File: src/rtl/control_pkg.sv
// control_pkg: states, opcodes and datapath select encodings for the multi-cycle MIPS control unit
package control_pkg;
    typedef enum logic [3:0] {
        S_IDLE, S_FETCH, S_DECODE, S_MEM_ADDR, S_MEM_RD, S_MEM_WR, S_WB_MEM,
        S_EXEC_R, S_EXEC_I, S_WB_R, S_WB_I, S_BRANCH, S_JUMP, S_TRAP
    } state_t;

    localparam logic [5:0] OP_RTYPE = 6'b000000;
    localparam logic [5:0] OP_ADDI  = 6'b001000;
    localparam logic [5:0] OP_ANDI  = 6'b001100;
    localparam logic [5:0] OP_ORI   = 6'b001101;
    localparam logic [5:0] OP_SLTI  = 6'b001010;
    localparam logic [5:0] OP_LW    = 6'b100011;
    localparam logic [5:0] OP_SW    = 6'b101011;
    localparam logic [5:0] OP_BEQ   = 6'b000100;
    localparam logic [5:0] OP_J     = 6'b000010;

    localparam logic [2:0] ALU_ADD   = 3'b000;
    localparam logic [2:0] ALU_FUNCT = 3'b001;
    localparam logic [2:0] ALU_SLT   = 3'b010;
    localparam logic [2:0] ALU_AND   = 3'b011;
    localparam logic [2:0] ALU_OR    = 3'b100;
    localparam logic [2:0] ALU_SUB   = 3'b101;

    localparam logic [1:0] SRCB_RT   = 2'b00;
    localparam logic [1:0] SRCB_FOUR = 2'b01;
    localparam logic [1:0] SRCB_IMM  = 2'b10;
    localparam logic [1:0] SRCB_BR   = 2'b11;

    localparam logic [1:0] PCSRC_ALU    = 2'b00;
    localparam logic [1:0] PCSRC_ALUOUT = 2'b01;
    localparam logic [1:0] PCSRC_JUMP   = 2'b10;

    function automatic logic [2:0] imm_alu(input logic [5:0] op);
        return op == OP_ANDI ? ALU_AND : op == OP_ORI ? ALU_OR : op == OP_SLTI ? ALU_SLT : ALU_ADD;
    endfunction
endpackage

File: src/rtl/control_multiciclo_if.sv
// control_multiciclo_if: run/opcode/memory handshake inputs and datapath control outputs of the controller
interface control_multiciclo_if #(parameter int ALUOP_W = 3, parameter int CNT_W = 32);
    logic               run;
    logic [5:0]         op;
    logic               mem_ready;
    logic               mem_req;
    logic               mem_we;
    logic               i_or_d;
    logic               ir_write;
    logic               pc_write;
    logic               pc_write_cond;
    logic [1:0]         pc_source;
    logic               reg_dst;
    logic               mem_to_reg;
    logic               reg_write;
    logic               alu_src_a;
    logic [1:0]         alu_src_b;
    logic [ALUOP_W-1:0] alu_op;
    logic               instr_done;
    logic               illegal_op;
    logic               bus_error;
    logic [CNT_W-1:0]   retired;

    modport master (
        input  run, op, mem_ready,
        output mem_req, mem_we, i_or_d, ir_write, pc_write, pc_write_cond, pc_source,
               reg_dst, mem_to_reg, reg_write, alu_src_a, alu_src_b, alu_op,
               instr_done, illegal_op, bus_error, retired
    );

    modport slave (
        output run, op, mem_ready,
        input  mem_req, mem_we, i_or_d, ir_write, pc_write, pc_write_cond, pc_source,
               reg_dst, mem_to_reg, reg_write, alu_src_a, alu_src_b, alu_op,
               instr_done, illegal_op, bus_error, retired
    );
endinterface

File: src/rtl/mem_watchdog.sv
// mem_watchdog: counts consecutive memory wait cycles and flags when the limit is reached (0 disables)
module mem_watchdog #(parameter int MEM_TIMEOUT = 15) (
    input  logic clk,
    input  logic rst_n,
    input  logic waiting,
    input  logic clear,
    output logic expired
);
    localparam int W = MEM_TIMEOUT > 0 ? $clog2(MEM_TIMEOUT + 1) : 1;

    logic [W-1:0] cnt;

    always_ff @(posedge clk) begin
        if (!rst_n || clear) cnt <= '0;
        else if (waiting && !expired) cnt <= cnt + W'(1);
    end

    assign expired = MEM_TIMEOUT != 0 && cnt == W'(MEM_TIMEOUT);
endmodule

File: src/rtl/control_multiciclo.sv
// control_multiciclo: multi-cycle MIPS control FSM with memory watchdog, traps, run/halt and retire counter
module control_multiciclo
    import control_pkg::*;
#(
    parameter int ALUOP_W     = 3,
    parameter int MEM_TIMEOUT = 15,
    parameter int CNT_W       = 32,
    parameter bit ENABLE_J    = 1
) (
    input logic clk,
    input logic rst_n,
    control_multiciclo_if.master bus
);
    state_t     state, state_next, after_instr;
    logic [2:0] alu_i;
    logic       waiting, expired;

    assign waiting     = (state == S_FETCH || state == S_MEM_RD || state == S_MEM_WR) && !bus.mem_ready;
    assign after_instr = bus.run ? S_FETCH : S_IDLE;
    assign bus.instr_done = state == S_WB_MEM || state == S_WB_R || state == S_WB_I ||
                            state == S_BRANCH || state == S_JUMP || (state == S_MEM_WR && bus.mem_ready);

    mem_watchdog #(.MEM_TIMEOUT(MEM_TIMEOUT)) u_watchdog (
        .clk(clk), .rst_n(rst_n), .waiting(waiting), .clear(state_next != state), .expired(expired)
    );

    always_ff @(posedge clk) begin
        if (!rst_n) begin
            state          <= S_IDLE;
            alu_i          <= ALU_ADD;
            bus.illegal_op <= 1'b0;
            bus.bus_error  <= 1'b0;
            bus.retired    <= '0;
        end else begin
            state <= state_next;
            if (state == S_DECODE) alu_i <= imm_alu(bus.op);
            if (state == S_DECODE && state_next == S_TRAP) bus.illegal_op <= 1'b1;
            if (waiting && expired) bus.bus_error <= 1'b1;
            if (bus.instr_done) bus.retired <= bus.retired + CNT_W'(1);
        end
    end

    always_comb begin
        state_next = state;
        case (state)
            S_IDLE:     state_next = bus.run ? S_FETCH : S_IDLE;
            S_FETCH:    state_next = bus.mem_ready ? S_DECODE : expired ? S_TRAP : S_FETCH;
            S_DECODE: begin
                case (bus.op)
                    OP_RTYPE:                          state_next = S_EXEC_R;
                    OP_ADDI, OP_ANDI, OP_ORI, OP_SLTI: state_next = S_EXEC_I;
                    OP_LW, OP_SW:                      state_next = S_MEM_ADDR;
                    OP_BEQ:                            state_next = S_BRANCH;
                    OP_J:                              state_next = ENABLE_J ? S_JUMP : S_TRAP;
                    default:                           state_next = S_TRAP;
                endcase
            end
            S_MEM_ADDR: state_next = bus.op == OP_SW ? S_MEM_WR : S_MEM_RD;
            S_MEM_RD:   state_next = bus.mem_ready ? S_WB_MEM : expired ? S_TRAP : S_MEM_RD;
            S_MEM_WR:   state_next = bus.mem_ready ? after_instr : expired ? S_TRAP : S_MEM_WR;
            S_EXEC_R:   state_next = S_WB_R;
            S_EXEC_I:   state_next = S_WB_I;
            S_WB_MEM, S_WB_R, S_WB_I, S_BRANCH, S_JUMP: state_next = after_instr;
            default:    state_next = state;
        endcase
    end

    // Moore decode; only the fetch-time IR/PC loads wait on the memory handshake
    always_comb begin
        bus.mem_req       = 1'b0;
        bus.mem_we        = 1'b0;
        bus.i_or_d        = 1'b0;
        bus.ir_write      = 1'b0;
        bus.pc_write      = 1'b0;
        bus.pc_write_cond = 1'b0;
        bus.pc_source     = PCSRC_ALU;
        bus.reg_dst       = 1'b0;
        bus.mem_to_reg    = 1'b0;
        bus.reg_write     = 1'b0;
        bus.alu_src_a     = 1'b0;
        bus.alu_src_b     = SRCB_RT;
        bus.alu_op        = ALUOP_W'(ALU_ADD);
        case (state)
            S_FETCH: begin
                bus.mem_req   = 1'b1;
                bus.ir_write  = bus.mem_ready;
                bus.pc_write  = bus.mem_ready;
                bus.alu_src_b = SRCB_FOUR;
            end
            S_DECODE:   bus.alu_src_b = SRCB_BR;
            S_MEM_ADDR: begin
                bus.alu_src_a = 1'b1;
                bus.alu_src_b = SRCB_IMM;
            end
            S_MEM_RD: begin
                bus.mem_req = 1'b1;
                bus.i_or_d  = 1'b1;
            end
            S_MEM_WR: begin
                bus.mem_req = 1'b1;
                bus.mem_we  = 1'b1;
                bus.i_or_d  = 1'b1;
            end
            S_WB_MEM: begin
                bus.reg_write  = 1'b1;
                bus.mem_to_reg = 1'b1;
            end
            S_EXEC_R: begin
                bus.alu_src_a = 1'b1;
                bus.alu_op    = ALUOP_W'(ALU_FUNCT);
            end
            S_WB_R: begin
                bus.reg_write = 1'b1;
                bus.reg_dst   = 1'b1;
            end
            S_EXEC_I: begin
                bus.alu_src_a = 1'b1;
                bus.alu_src_b = SRCB_IMM;
                bus.alu_op    = ALUOP_W'(alu_i);
            end
            S_WB_I:     bus.reg_write = 1'b1;
            S_BRANCH: begin
                bus.alu_src_a     = 1'b1;
                bus.alu_op        = ALUOP_W'(ALU_SUB);
                bus.pc_write_cond = 1'b1;
                bus.pc_source     = PCSRC_ALUOUT;
            end
            S_JUMP: begin
                bus.pc_write  = 1'b1;
                bus.pc_source = PCSRC_JUMP;
            end
            default: ;
        endcase
    end
endmodule
File: src/flat_wrapper.sv
// flat-port wrapper written by rule: the top's interface ports become plain ports
module control_multiciclo_flat import control_pkg::*;
#(
    parameter int ALUOP_W     = 3,
    parameter int MEM_TIMEOUT = 15,
    parameter int CNT_W       = 32,
    parameter bit ENABLE_J    = 1
)
  (clk, rst_n, bus_run, bus_op, bus_mem_ready, bus_mem_req, bus_mem_we, bus_i_or_d, bus_ir_write, bus_pc_write, bus_pc_write_cond, bus_pc_source, bus_reg_dst, bus_mem_to_reg, bus_reg_write, bus_alu_src_a, bus_alu_src_b, bus_alu_op, bus_instr_done, bus_illegal_op, bus_bus_error, bus_retired);
  control_multiciclo_if #(.ALUOP_W(ALUOP_W), .CNT_W(CNT_W)) bus_i ();
  input logic clk;
  input logic rst_n;
  input wire logic [$bits(bus_i.run)-1:0] bus_run;
  input wire logic [$bits(bus_i.op)-1:0] bus_op;
  input wire logic [$bits(bus_i.mem_ready)-1:0] bus_mem_ready;
  output wire logic [$bits(bus_i.mem_req)-1:0] bus_mem_req;
  output wire logic [$bits(bus_i.mem_we)-1:0] bus_mem_we;
  output wire logic [$bits(bus_i.i_or_d)-1:0] bus_i_or_d;
  output wire logic [$bits(bus_i.ir_write)-1:0] bus_ir_write;
  output wire logic [$bits(bus_i.pc_write)-1:0] bus_pc_write;
  output wire logic [$bits(bus_i.pc_write_cond)-1:0] bus_pc_write_cond;
  output wire logic [$bits(bus_i.pc_source)-1:0] bus_pc_source;
  output wire logic [$bits(bus_i.reg_dst)-1:0] bus_reg_dst;
  output wire logic [$bits(bus_i.mem_to_reg)-1:0] bus_mem_to_reg;
  output wire logic [$bits(bus_i.reg_write)-1:0] bus_reg_write;
  output wire logic [$bits(bus_i.alu_src_a)-1:0] bus_alu_src_a;
  output wire logic [$bits(bus_i.alu_src_b)-1:0] bus_alu_src_b;
  output wire logic [$bits(bus_i.alu_op)-1:0] bus_alu_op;
  output wire logic [$bits(bus_i.instr_done)-1:0] bus_instr_done;
  output wire logic [$bits(bus_i.illegal_op)-1:0] bus_illegal_op;
  output wire logic [$bits(bus_i.bus_error)-1:0] bus_bus_error;
  output wire logic [$bits(bus_i.retired)-1:0] bus_retired;
  assign bus_i.run = bus_run;
  assign bus_i.op = bus_op;
  assign bus_i.mem_ready = bus_mem_ready;
  assign bus_mem_req = bus_i.mem_req;
  assign bus_mem_we = bus_i.mem_we;
  assign bus_i_or_d = bus_i.i_or_d;
  assign bus_ir_write = bus_i.ir_write;
  assign bus_pc_write = bus_i.pc_write;
  assign bus_pc_write_cond = bus_i.pc_write_cond;
  assign bus_pc_source = bus_i.pc_source;
  assign bus_reg_dst = bus_i.reg_dst;
  assign bus_mem_to_reg = bus_i.mem_to_reg;
  assign bus_reg_write = bus_i.reg_write;
  assign bus_alu_src_a = bus_i.alu_src_a;
  assign bus_alu_src_b = bus_i.alu_src_b;
  assign bus_alu_op = bus_i.alu_op;
  assign bus_instr_done = bus_i.instr_done;
  assign bus_illegal_op = bus_i.illegal_op;
  assign bus_bus_error = bus_i.bus_error;
  assign bus_retired = bus_i.retired;
  control_multiciclo #(.ALUOP_W(ALUOP_W), .MEM_TIMEOUT(MEM_TIMEOUT), .CNT_W(CNT_W), .ENABLE_J(ENABLE_J)) u_core (.clk(clk), .rst_n(rst_n), .bus(bus_i));
endmodule
File: config.mk
export PLATFORM = ihp-sg13g2
export DESIGN_NAME = control_multiciclo_flat
export DESIGN_NICKNAME = d
export VERILOG_FILES = /design/src/rtl/control_pkg.sv /design/src/rtl/control_multiciclo_if.sv /design/src/rtl/mem_watchdog.sv /design/src/rtl/control_multiciclo.sv /design/src/flat_wrapper.sv
export SDC_FILE = /design/constraint.sdc
export NUM_CORES = 1
export LEC_CHECK = 0
export BUFFER_PORTS_ARGS = -buffer_cell sg13g2_buf_4
export CAP_MARGIN = 20
export CORE_AREA = 30 30 196 150
export CTS_CLUSTER_SIZE = 8
export DETAILED_ROUTE_END_ITERATION = 8
export DIE_AREA = 0 0 226 180
export GPL_TIMING_DRIVEN = 0
export PLACE_DENSITY = 0.49
export SLEW_MARGIN = 20
export SYNTH_ARGS = -nofsm -noshare
export SYNTH_HDL_FRONTEND = slang
export SYNTH_HIERARCHICAL = 1
export SYNTH_SLANG_ARGS = --single-unit
File: constraint.sdc
create_clock -name clk -period 2.2 [get_ports clk]
set_input_delay 0 -clock clk [delete_from_list [all_inputs] [get_ports clk]]
set_output_delay 0 -clock clk [all_outputs]
set_load 0.02 [all_outputs]
# After elaboration in Yosys (flattened, before gate mapping)
# Index checks and enable logic that the tools add are counted.
dict set report op_classes {
  add_sub_neg 2
  n_eq_ne 23
  n_mux 26
  n_reduce_logical 26
}
# cell count
set ops {}
lappend ops {{$add A32 B1 Y32 const B} 1}
lappend ops {{$pmux W4 S8} 1}
lappend ops {{$eq A4 B4 Y1 const B} 7}
lappend ops {{$eq A6 B4 Y1 const B} 4}
lappend ops {{$mux W4} 6}
lappend ops {{$pmux W4 S5} 1}
lappend ops {{$eq A4 B3 Y1 const B} 4}
lappend ops {{$eq A6 B6 Y1 const B} 2}
lappend ops {{$mux W1} 11}
lappend ops {{$pmux W3 S3} 1}
lappend ops {{$eq A4 B2 Y1 const B} 2}
lappend ops {{$logic_or A1 B1 Y1} 8}
lappend ops {{$reduce_or A4 Y1} 2}
lappend ops {{$eq A6 B2 Y1 const B} 1}
lappend ops {{$eq A6 B3 Y1 const B} 1}
lappend ops {{$logic_not A6 Y1} 1}
lappend ops {{$mux W3} 2}
lappend ops {{$pmux W2 S3} 1}
lappend ops {{$reduce_or A2 Y1} 3}
lappend ops {{$reduce_or A3 Y1} 2}
lappend ops {{$reduce_or A6 Y1} 1}
lappend ops {{$logic_and A1 B1 Y1} 5}
lappend ops {{$add A4 B1 Y4 const B} 1}
lappend ops {{$eq A4 B1 Y1 const B} 1}
lappend ops {{other kinds (6)} 8}
dict set report totals {
  inputBits 10
  regBits 45
  output_inout_bits 52
  elab_cells 83
}

# Logic depth before layout (Yosys ltp)
# Gate-level depths: netlist of the first run.
dict set report depth {
  ltp_word 6
  ltp_mapped 10
  ltp_nobuf 10
}

# Modules after synthesis
# Netlist of the first run, hierarchy kept.
# module n_inst seq_area_each_um2 cells_per_inst area_per_inst_um2
set modules_own_cells {}
lappend modules_own_cells {control_multiciclo 1 2008.5 304 4577.6}
lappend modules_own_cells {mem_watchdog 1 196.0 22 355.6}

# Least setup slack after synthesis of the first run
# OpenSTA, ideal clock, no wires.
dict set report synth_timing {
  path_kind {register to register}
  start {register, netlist name u_core/bus.retired[4]}
  end {register, netlist name u_core/bus.retired[27]}
  setup_ps 122
  path_buffers 1
  synth_period_minus_slack_ps 1647
  slack_ps 553
  stages_incl_launch_ff 9
  arrival_ps 1525
  required_time_ps 2078
  path_cell_list {dfrbpq_1 nand4_1 nor4_2 nand4_1 nor4_2 nand3_1 buf_4 or3_1 a21oi_1}
}
dict set report synth_via {
  elab_chain_len 1
}
# element line
set synth_lines {}
lappend synth_lines {{$add A32 B1 Y32} control_multiciclo.sv:39} ;# if (bus.instr_done) bus.retired <= bus.retired + CNT_W'(1);
# No other way between the ends.
# A chain may end at the register's enable or synchronous reset.

# Final worst setup path of the first run
dict set report layout_timing {
  start {register u_core.state[0]}
  end {register u_core.u_watchdog.cnt[1]}
}
dict set report layout_via {
  elab_chain_len 5
  elab_cells_between_ends 21
  classes_between {eq/ne: 13; mux: 1; reduce/logical: 7}
}
# element line
set layout_lines {}
lappend layout_lines {{start, declared} control_multiciclo.sv:14} ;# state_t state, state_next, after_instr;
lappend layout_lines {{start signal, assigned} control_multiciclo.sv:35} ;# state <= state_next;
lappend layout_lines {{$eq A4 B4 Y1 (tied with other cells)} control_multiciclo.sv:45} ;# case (state)
lappend layout_lines {{$reduce_or A6 Y1 (no line) or $logic_or A1 B1 Y1 (tied branches)} n/a}
lappend layout_lines {{$pmux W4 S8 or $logic_or A1 B1 Y1 (tied branches)} {control_multiciclo.sv:45, control_multiciclo.sv:18}}
lappend layout_lines {{$ne A4 B4 Y1 or $logic_and A1 B1 Y1 (tied branches)} {control_multiciclo.sv:24, control_multiciclo.sv:18}}
lappend layout_lines {{$logic_or A1 B1 Y1 or $logic_and A1 B1 Y1 (tied branches)} {mem_watchdog.sv:14, mem_watchdog.sv:15}}
lappend layout_lines {{end signal, assigned} mem_watchdog.sv:15} ;# else if (waiting && !expired) cnt <= cnt + W'(1);
lappend layout_lines {{end, declared} mem_watchdog.sv:11} ;# logic [W-1:0] cnt;
# Several ways; a longest one is shown, not always the timed one.

==> impl_metrics.py, run 1 <==
metrics = {
    "grt": {
        "track_usage_pct": 3.93,
        "grt_pass1_vias": 2715,
        "grt_pass1_wl_mm": 18.2,
        "grt_max_degree": 9,
        "antenna_found_initial": 0,
        "overflow": 0,
    },
    "floorplanning": {
        "initial_core_util_pct": 25.4,
        "coreArea_sq_um": 19400,
        "rows": 31,
        "floorplan.die.height_um": 180,
        "die_x_um": 226,
        "die_area_sq_um": 40700,
        "pin_count": 62,
        "num_tap_cells": 0,
    },
    "pwr": {
        "clkPwrFrac_pct": 21.1,
        "pwr_density_cell_nw_per_um2": 384,
        "p_sw_mw": 0.698,
        "sw_frac_of_total_pct": 27.9,
        "leakage_nw": 833,
        "seqPwrFrac_pct": 47.2,
        "p_int_mw": 1.81,
        "comb_power_share_pct": 31.7,
        "ir_worst_vdd_mv": 3.51,
    },
    "drt": {
        "wl_metal4_um": 95,
        "via_per_inst": 5.47,
        "dr.pass1.iters": 4,
        "ant_nets": 0,
        "wl_metal2_mm": 6.18,
        "drc": 0,
        "vias": 2529,
        "drtIter0Drc": 129,
        "wire_per_inst_um": 25.5,
        "wl_metal3_mm": 5.51,
        "routed.top_layer": "Metal4",
        "wl_mm": 11.8,
    },
    "final_layout": {
        "finalNetCount": 471,
        "multi_input_area_sq_um": 2510,
        "syn_to_final_growth_pct": 32.2,
        "final-seq-area_sq_um": 2200,
        "n_antenna_cell": 0,
        "nFillCells": 1296,
        "fin_util_pct": 33.6,
        "drive_gt1_share_pct": 17.7,
    },
    "yosys": {
        "yosysSeqAreaShare_pct": 44.7,
        "synth_compound_area_share_pct": 9.60,
        "yosys.cell_types.count": 35,
        "synth_area_per_cell_sq_um": 15.1,
        "synth-xor-area-share_pct": 9.42,
        "synth_comb_area_leader": "simple AND/OR/NAND/NOR gates",
        "ys_ff_latch": 45,
        "ys.flop_type": "dfrbpq_1",
        "synth_warnings": 5,
        "synth_cells": 326,
        "synthMuxAreaShare_pct": 0.368,
        "post_synth_and_or_nand_nor_area_fraction_pct": 31.4,
        "netlist_area_sq_um": 4930,
    },
    "clocking": {
        "cts_buffers": 9,
        "cts_buffer_depth": 2,
        "ctsHtreeMaxLevel": 3,
        "cts.sink_count": 45,
        "cts_tree": "built",
        "root_buffer": "buf_8",
        "cts.clk_slew.worst_paths_ns": 0.03,
        "clock_latency_ns": 0.17,
    },
    "sta": {
        "tightestPinTransition_ns": 0.391,
        "fmax_mhz": 498,
        "slew_headroom_pct": 84.4,
        "rsz0062_at_grt": "false",
        "period_share_pct": 91.2,
        "hold_viol_final": 0,
        "final-setup-viol-count": 0,
        "finalCriticalPeriod_ns": 2.01,
        "skew_ns": 0.00391,
        "drv_fanout": 0,
        "maxSlewViolCount": 0,
        "setup_tns_ns": 0,
        "holdWs_ns": 0.0731,
    },
    "run_status": {
        "status": "finished clean",
    },
    "worst_setup_path": {
        "timing.critical_path.slowest_stage_cell": "nand2b_2",
        "path_max_fanout": 8,
        "cp.required_ns": 2.24,
        "crit_arrival_ns": 2.05,
        "crit_type": "reg -> reg",
        "path_cells": "buf_2, buf_1, nand2b_1, nand2b_2, nand3b_1, nor2_1, nand3b_1, mux2_1, or4_1, nand2b_1, nor3_1",
        "end_kind": "flop",
        "r2r_cells": 11,
        "cp-start-kind": "flop",
        "cpPeakStageDelay_ns": 0.20,
    },
    "placement": {
        "dp_hpwl_mm": 9.60,
        "gp_congestion": 0.515,
        "port_buffers": 61,
    },
    "worst_hold_path": {
        "hp-class": "in -> reg",
        "whs_path_depth": 4,
    },
    "job": {
        "max_cap_viol_count": 0,
    },
}
## metrics by stage
stage / std cells / worst slack, ns / instance area (sq um) / power (mW)
2_1_floorplan: 369 / 0.553 / 5250 / 1.69
3_5_place_dp: 443 / 0.0922 / 6230 / 1.98
4_1_cts: 455 / 0.0767 / 6450 / 2.52
5_1_grt: 462 / 0.0257 / 6520 / 2.64
6_report: 462 / 0.194 / 6520 / 2.51
3_3_place_gp: 430 / 0.180 / 6130 / 1.95
## layout by cell type, fill, tap and decap left out, types with 14 or more instances in the layout
master	synthesis	layout
xor2_1	18	18
inv_1	14	17
nor2_1	55	55
nand2_1	20	20
xnor2_1	14	14
buf_4	1	62
tiehi	2	45
nor3_1	14	14
buf_1	12	30
o21ai_1	19	19
dfrbpq_1	45	45
## state kept, by name, indices dropped and copies added (netlist names)
name                   count
u_core/bus.retired        32
u_core/state               4
u_core/u_watchdog/cnt      4
u_core/alu_i               3
u_core/bus.bus_error       1
u_core/bus.illegal_op      1
## power groups by stage
stage | Sequential [mW] | Clock, mW | Combinational [mW]
2_1_floorplan | 1.19 | 0 | 0.499
3_3_place_gp | 1.19 | 0 | 0.757
3_5_place_dp | 1.19 | 0 | 0.788
4_1_cts | 1.18 | 0.548 | 0.792
5_1_grt | 1.19 | 0.580 | 0.873
6_report | 1.18 | 0.528 | 0.794
## path summary, 6_finish.rpt
kind,startpoint,endpoint,slack [ns]
max,u_core/state[0],u_core/u_watchdog/cnt[1],0.19
min,bus_op[5],u_core/alu_i[2],0.07
max reg2reg,u_core/state[0],u_core/u_watchdog/cnt[1],0.19
min reg2reg,u_core/alu_i[1],u_core/alu_i[1],0.29
## logic make-up after synthesis
family,after synthesis
muxes,1
xor gates and xnor gates,32
AOI/OAI and AO/OA,46
buffers and inverters,30
other,2
and+or+nand+nor,170
DFF,45
## layer usage
| metal | global-route usage (%) | up-vias |
|---|---|---|
| Metal1 | - | 1374 |
| Metal2 | 9.07 | 1136 |
| Metal3 | 6.84 | 19 |
| Metal4 | 0 | 0 |
| Metal5 | 0 | - |
## cells in the mapped netlist (3+ instances only)
| library cell | number | area (sq um) |
|---|---|---|
| nor2_1 | 55 | 399 |
| dfrbpq_1 | 45 | 2200 |
| nand2_1 | 20 | 145 |
| o21ai_1 | 19 | 172 |
| xor2_1 | 18 | 261 |
| inv_1 | 14 | 76.2 |
| nor3_1 | 14 | 127 |
| xnor2_1 | 14 | 203 |
| nand2b_1 | 13 | 118 |
| a21oi_1 | 12 | 109 |
| buf_1 | 12 | 87.1 |
| nand3_1 | 12 | 109 |
| nand4_1 | 10 | 109 |
| or2_1 | 8 | 72.6 |
| a21o_1 | 6 | 76.2 |
| and2_1 | 6 | 54.4 |
| nor2b_1 | 5 | 45.4 |
| or3_1 | 5 | 63.5 |
| or4_1 | 5 | 72.6 |
| a221oi_1 | 4 | 58.1 |
| a22oi_1 | 4 | 43.4 |
| nor4_1 | 4 | 43.5 |
| and3_1 | 3 | 38.1 |
| nand3b_1 | 3 | 38.1 |
## repair_timing
item                       in CTS  in global routing
hold endpoints to repair        0                  2
setup buffers                   0                  6
resized for setup               0                  1
hold buffers                    0                  1
setup endpoints to repair       0                  8
## cell type report
cell class / instances / area share, %
Multi-Input combinational cell: 249 / 38.5
Tie cell: 45 / 5.01
Clock buffer: 9 / 3.26
Timing Repair Buffer: 81 / 16.0
Buffer: 15 / 1.84
Sequential cell: 45 / 33.8
Inverter: 15 / 1.34
Clock inverter: 3 / 0.250
## worst max-delay path: cells and delay by family, from the launching register on
family | cells | cell delay [ns]
and+or+nand+nor | 8 | 1.29
DFF | 1 | 0.17
buffers and inverters | 2 | 0.22
muxes | 1 | 0.18
Power figures use the tool's default switching activity.
==> inputs of run 2 (changes only) <==
--- a/config.mk
+++ b/config.mk
@@ -7,12 +7,16 @@
 export LEC_CHECK = 0
 export BUFFER_PORTS_ARGS = -buffer_cell sg13g2_buf_4
 export CAP_MARGIN = 20
+export CELL_PAD_IN_SITES_DETAIL_PLACEMENT = 0
+export CELL_PAD_IN_SITES_GLOBAL_PLACEMENT = 1
 export CORE_AREA = 30 30 196 150
 export CTS_CLUSTER_SIZE = 8
 export DETAILED_ROUTE_END_ITERATION = 8
 export DIE_AREA = 0 0 226 180
 export GPL_TIMING_DRIVEN = 0
-export PLACE_DENSITY = 0.49
+export HOLD_SLACK_MARGIN = 0.1
+export PLACE_DENSITY = 0.58
+export RECOVER_POWER = 25
 export SLEW_MARGIN = 20
 export SYNTH_ARGS = -nofsm -noshare
 export SYNTH_HDL_FRONTEND = slang
==> impl_metrics.py, run 2 (same netlist as run 1, synthesis figures left out) <==
metrics = {
    "sta": {
        "setup_ws_ns": 0.154,
        "finalCriticalPeriod_ns": 2.05,
        "skew_ns": 0.00314,
        "drv_fanout": 0,
        "setup_tns_ns": 0,
        "hold_viol_final": 0,
        "maxSlewViolCount": 0,
        "rsz0062_at_grt": "false",
        "fmax_mhz": 489,
        "period_share_pct": 93.0,
        "tightestPinTransition_ns": 0.376,
        "final-setup-viol-count": 0,
        "slew_headroom_pct": 85.0,
    },
    "final_layout": {
        "syn_to_final_growth_pct": 29.5,
        "finalNetCount": 472,
        "n_antenna_cell": 0,
        "largest_reg_flops": 32,
        "final_cell_mix": "55 x nor2_1, 51 x buf_1, 45 x dfrbpq_1, 45 x tiehi, 38 x buf_4",
        "reg_top3": "u_core/bus.retired: 32 flops, u_core/state: 4 flops, u_core/u_watchdog/cnt: 4 flops",
        "fin_cells": 463,
        "regMostFlops": "u_core/bus.retired",
        "final_common_cell": "nor2_1",
        "drive_gt1_share_pct": 12.5,
        "fin_util_pct": 32.9,
    },
    "clocking": {
        "cts.sink_count": 45,
        "root_buffer": "buf_8",
        "cts.clk_slew.worst_paths_ns": 0.03,
        "cts_buffer_depth": 2,
        "clock_latency_ns": 0.17,
        "cts_tree": "built",
        "ctsHtreeMaxLevel": 3,
        "cts_buffers": 9,
    },
    "floorplanning": {
        "rows": 31,
        "num_tap_cells": 0,
        "pin_count": 62,
        "initial_core_util_pct": 25.4,
        "die_x_um": 226,
        "floorplan.die.height_um": 180,
        "coreArea_sq_um": 19400,
        "die_area_sq_um": 40700,
    },
    "worst_setup_path": {
        "timing.critical_path.slowest_stage_cell": "nand3b_1",
        "path_cells": "buf_1, buf_1, nor2_1, nand2b_2, nand3b_1, nor2_1, nand3b_1, mux2_1, or4_1, nand2b_1, nor3_1",
        "path_max_fanout": 8,
        "cp-start-kind": "flop",
        "crit_arrival_ns": 2.09,
        "cp.required_ns": 2.24,
        "end_kind": "flop",
        "crit_type": "reg -> reg",
        "cpPeakStageDelay_ns": 0.20,
    },
    "drt": {
        "wl_mm": 11.6,
        "dr.pass1.iters": 4,
        "vias": 2471,
        "via_per_inst": 5.34,
        "wire_per_inst_um": 25.1,
        "ant_nets": 0,
        "drc": 0,
        "drtIter0Drc": 101,
    },
    "grt": {
        "antenna_found_initial": 0,
        "grt_max_degree": 9,
        "grt_pass1_vias": 2603,
        "grt_pass1_wl_mm": 17.7,
        "track_usage_pct": 3.87,
        "overflow": 0,
    },
    "worst_hold_path": {
        "hp-class": "in -> reg",
    },
    "placement": {
        "dp_hpwl_mm": 9.42,
        "port_buffers": 61,
        "gp_congestion": 0.510,
        "dp.cells": 443,
        "post-place-ws_ns": 0.0993,
    },
    "run_status": {
        "status": "finished clean",
    },
    "pwr": {
        "fin_total_pwr_mw": 2.49,
        "ir_worst_vdd_mv": 3.24,
        "leakage_nw": 833,
        "pwr_density_cell_nw_per_um2": 390,
    },
    "job": {
        "max_cap_viol_count": 0,
    },
}
run 2: cell types whose count changed in the layout (fill, tap and decap cells not counted):
cell and delta:
dlygate4sd3_1 +4, buf_1 +21, buf_4 -24
run 2: worst paths after layout:
check | startpoint | end | slack (ns) | depth (start not counted)
worst max-delay path | u_core/state[3] | u_core/u_watchdog/cnt[0] | 0.15 | 11
worst max register to register | u_core/state[3] | u_core/u_watchdog/cnt[0] | 0.15 | 11
worst min-delay path | bus_mem_ready | u_core/u_watchdog/cnt[0] | 0.12 | 4
worst min register to register | u_core/alu_i[1] | u_core/alu_i[1] | 0.29 | 2
run 2: final cells by class:
cell class | count | area (sq um)
Fill cell | 1324 | 13000
Multi-Input combinational cell | 249 | 2510
Sequential cell | 45 | 2200
Timing Repair Buffer | 82 | 911
Tie cell | 45 | 327
Clock buffer | 9 | 212
Buffer | 15 | 120
Inverter | 15 | 87.1
Clock inverter | 3 | 16.3
run 2: per-layer routing:
layer	global-route usage, %	up-vias	wire (um)
Metal1	-	1377	-
Metal2	8.64	1075	5900
Metal3	6.93	19	5630
Metal4	0.0528	0	105
Metal5	0	-	0
run 2: metrics by stage:
stage | hold slack [ns] | cell area (sq um)
floorplan | 0.0846 | 5250
global placement | 0.195 | 6130
detailed placement | 0.195 | 6230
CTS | 0.106 | 6540
global route | 0.123 | 6390
finish | 0.119 | 6390
run 2: worst max-delay path, delay by kind of cell (launching register included):
| family | cells | cell delay [ns] |
|---|---|---|
| buf+inv | 2 | 0.25 |
| flops | 1 | 0.18 |
| mux | 1 | 0.18 |
| simple gates | 8 | 1.31 |
run 2: report_power, final:
part | switching, mW | internal, mW
clock network | 0.218 | 0.305
logic | 0.453 | 0.332
registers | 0.0169 | 1.17
total | 0.688 | 1.80
run 2: timing repair:
action / 4_1_cts / 5_1_grt
gates resized for setup: 0 / 1
hold buffers: 5 / 0
setup endpoints to repair: 0 / 8
setup buffers: 0 / 3
endpoints found under the hold margin: 11 / 0
==> inputs of run 3 (changes only) <==
--- a/config.mk
+++ b/config.mk
@@ -7,15 +7,15 @@
 export LEC_CHECK = 0
 export BUFFER_PORTS_ARGS = -buffer_cell sg13g2_buf_4
 export CAP_MARGIN = 20
-export CELL_PAD_IN_SITES_DETAIL_PLACEMENT = 0
-export CELL_PAD_IN_SITES_GLOBAL_PLACEMENT = 1
+export CELL_PAD_IN_SITES_DETAIL_PLACEMENT = 1
+export CELL_PAD_IN_SITES_GLOBAL_PLACEMENT = 2
 export CORE_AREA = 30 30 196 150
 export CTS_CLUSTER_SIZE = 8
 export DETAILED_ROUTE_END_ITERATION = 8
 export DIE_AREA = 0 0 226 180
 export GPL_TIMING_DRIVEN = 0
 export HOLD_SLACK_MARGIN = 0.1
-export PLACE_DENSITY = 0.58
+export PLACE_DENSITY = 0.68
 export RECOVER_POWER = 25
 export SLEW_MARGIN = 20
 export SYNTH_ARGS = -nofsm -noshare
==> impl_metrics.py, run 3 (same netlist as run 1, synthesis figures left out) <==
metrics = {
    "pwr": {
        "leakage_nw": 798,
        "seqPwrFrac_pct": 47.0,
        "comb_power_share_pct": 32.2,
        "ir_worst_vdd_mv": 5.54,
        "sw_frac_of_total_pct": 28.1,
        "clkPwrFrac_pct": 20.8,
        "p_sw_mw": 0.706,
        "pwr_density_cell_nw_per_um2": 394,
        "p_int_mw": 1.81,
    },
    "worst_setup_path": {
        "crit_type": "reg -> reg",
        "timing.critical_path.slowest_stage_cell": "or4_1",
        "crit_arrival_ns": 2.10,
        "cp-start-kind": "flop",
        "end_kind": "flop",
        "path_max_fanout": 8,
        "cpPeakStageDelay_ns": 0.21,
        "cp.required_ns": 2.24,
        "path_cells": "buf_2, buf_1, nand2b_2, nand2b_2, nand3b_1, nor2_1, nand3b_1, mux2_1, or4_1, nand2b_1, nor3_1",
    },
    "sta": {
        "slew_headroom_pct": 84.6,
        "maxSlewViolCount": 0,
        "finalCriticalPeriod_ns": 2.05,
        "final-setup-viol-count": 0,
        "drv_fanout": 0,
        "fmax_mhz": 487,
        "tightestPinTransition_ns": 0.387,
        "hold_viol_final": 0,
        "skew_ns": 0.00308,
        "setup_tns_ns": 0,
        "rsz0062_at_grt": "false",
        "period_share_pct": 93.3,
    },
    "grt": {
        "grt_pass1_vias": 2744,
        "track_usage_pct": 4.17,
        "grt_max_degree": 9,
        "overflow": 0,
        "grt_pass1_wl_mm": 19.3,
        "antenna_found_initial": 0,
    },
    "drt": {
        "drc": 0,
        "dr.pass1.iters": 4,
        "wire_per_inst_um": 27.1,
        "vias": 2559,
        "ant_nets": 0,
        "via_per_inst": 5.52,
        "wl_mm": 12.6,
        "drtIter0Drc": 109,
    },
    "final_layout": {
        "reg_top3": "u_core/bus.retired: 32 flops, u_core/state: 4 flops, u_core/u_watchdog/cnt: 4 flops",
        "syn_to_final_growth_pct": 29.6,
        "regMostFlops": "u_core/bus.retired",
        "final_common_cell": "nor2_1",
        "largest_reg_flops": 32,
        "final_cell_area_sq_um": 6400,
        "finalNetCount": 473,
        "n_antenna_cell": 0,
        "final_cell_mix": "55 x nor2_1, 52 x buf_1, 45 x dfrbpq_1, 45 x tiehi, 38 x buf_4",
        "drive_gt1_share_pct": 12.9,
    },
    "clocking": {
        "clock_latency_ns": 0.17,
        "ctsHtreeMaxLevel": 3,
        "cts.sink_count": 45,
        "cts_buffer_depth": 2,
        "root_buffer": "buf_8",
        "cts_tree": "built",
        "cts_buffers": 9,
        "cts.clk_slew.worst_paths_ns": 0.03,
    },
    "floorplanning": {
        "floorplan.die.height_um": 180,
        "num_tap_cells": 0,
        "die_area_sq_um": 40700,
        "pin_count": 62,
        "die_x_um": 226,
        "coreArea_sq_um": 19400,
        "rows": 31,
        "initial_core_util_pct": 25.4,
    },
    "placement": {
        "post_dp_cell_area_sq_um": 6230,
        "gp_congestion": 0.501,
        "dp_hpwl_mm": 10.2,
        "port_buffers": 61,
    },
    "job": {
        "max_cap_viol_count": 0,
    },
    "run_status": {
        "status": "finished clean",
    },
    "worst_hold_path": {
        "hp-class": "in -> reg",
    },
}
[run 3: cell count changes in the layout (fill, tap and decap cells not counted), sizes merged]
| cell | delta |
|---|---|
| buf | +2 |
| dlygate4sd3 | -1 |
[run 3: power groups by stage]
stage	clock network (mW)	logic, mW	registers [mW]
2_1_floorplan	0	0.499	1.19
3_3_place_gp	0	0.775	1.19
3_5_place_dp	0	0.808	1.20
4_1_cts	0.549	0.814	1.18
5_1_grt	0.582	0.892	1.19
6_report	0.523	0.811	1.18
[run 3: per-stage QoR]
step	setup WS [ns]	hold slack (ns)	cells	util [%]	power, mW
after floorplan	0.553	0.0846	369	-	1.69
after global placement	0.201	0.187	430	31.6	1.97
after detailed placement	0.0794	0.191	443	32.1	2.00
after CTS	0.0682	0.108	459	33.6	2.55
after global routing	0.0247	0.126	464	33.0	2.66
final	0.146	0.122	464	33.0	2.52
[run 3: path summary, 6_finish.rpt]
path | cells past startpoint | to | slack [ns] | start
setup reg to reg | 11 | u_core/u_watchdog/cnt[2] | 0.15 | u_core/state[0]
hold / removal | 4 | u_core/u_watchdog/cnt[0] | 0.12 | bus_mem_ready
setup / recovery | 11 | u_core/u_watchdog/cnt[2] | 0.15 | u_core/state[0]
hold reg to reg | 2 | u_core/alu_i[1] | 0.29 | u_core/alu_i[1]
[run 3: timing repair]
item	in CTS	in global routing
endpoints found under the setup margin	0	9
setup buffers	0	5
gates resized for setup	0	3
hold endpoints to repair	12	0
hold buffers	4	0
[run 3: critical path: cells and delay by family (launching register included)]
kind	cells	cell delay, ns
buffers and inverters	2	0.22
and+or+nand+nor	8	1.34
DFF	1	0.18
muxes	1	0.17
[run 3: final cells by class]
class | instances | area, sq um
clock inverters | 3 | 16.3
inverters | 15 | 87.1
flip-flops and latches | 45 | 2200
multi-input cells | 249 | 2520
plain buffers | 15 | 120
clock buffers | 9 | 212
repair buffers | 83 | 911
tie cells | 45 | 327
fillers | 1453 | 13000
[run 3: layer usage]
layer | wire [um] | vias up | part of all wire (%) | GRT usage (%)
Metal4 | 26 | 0 | 0.21 | 0
Metal3 | 5950 | 8 | 47 | 7.20
Metal1 | - | 1378 | - | -
Metal5 | 0 | - | 0 | 0
Metal2 | 6610 | 1173 | 53 | 9.71
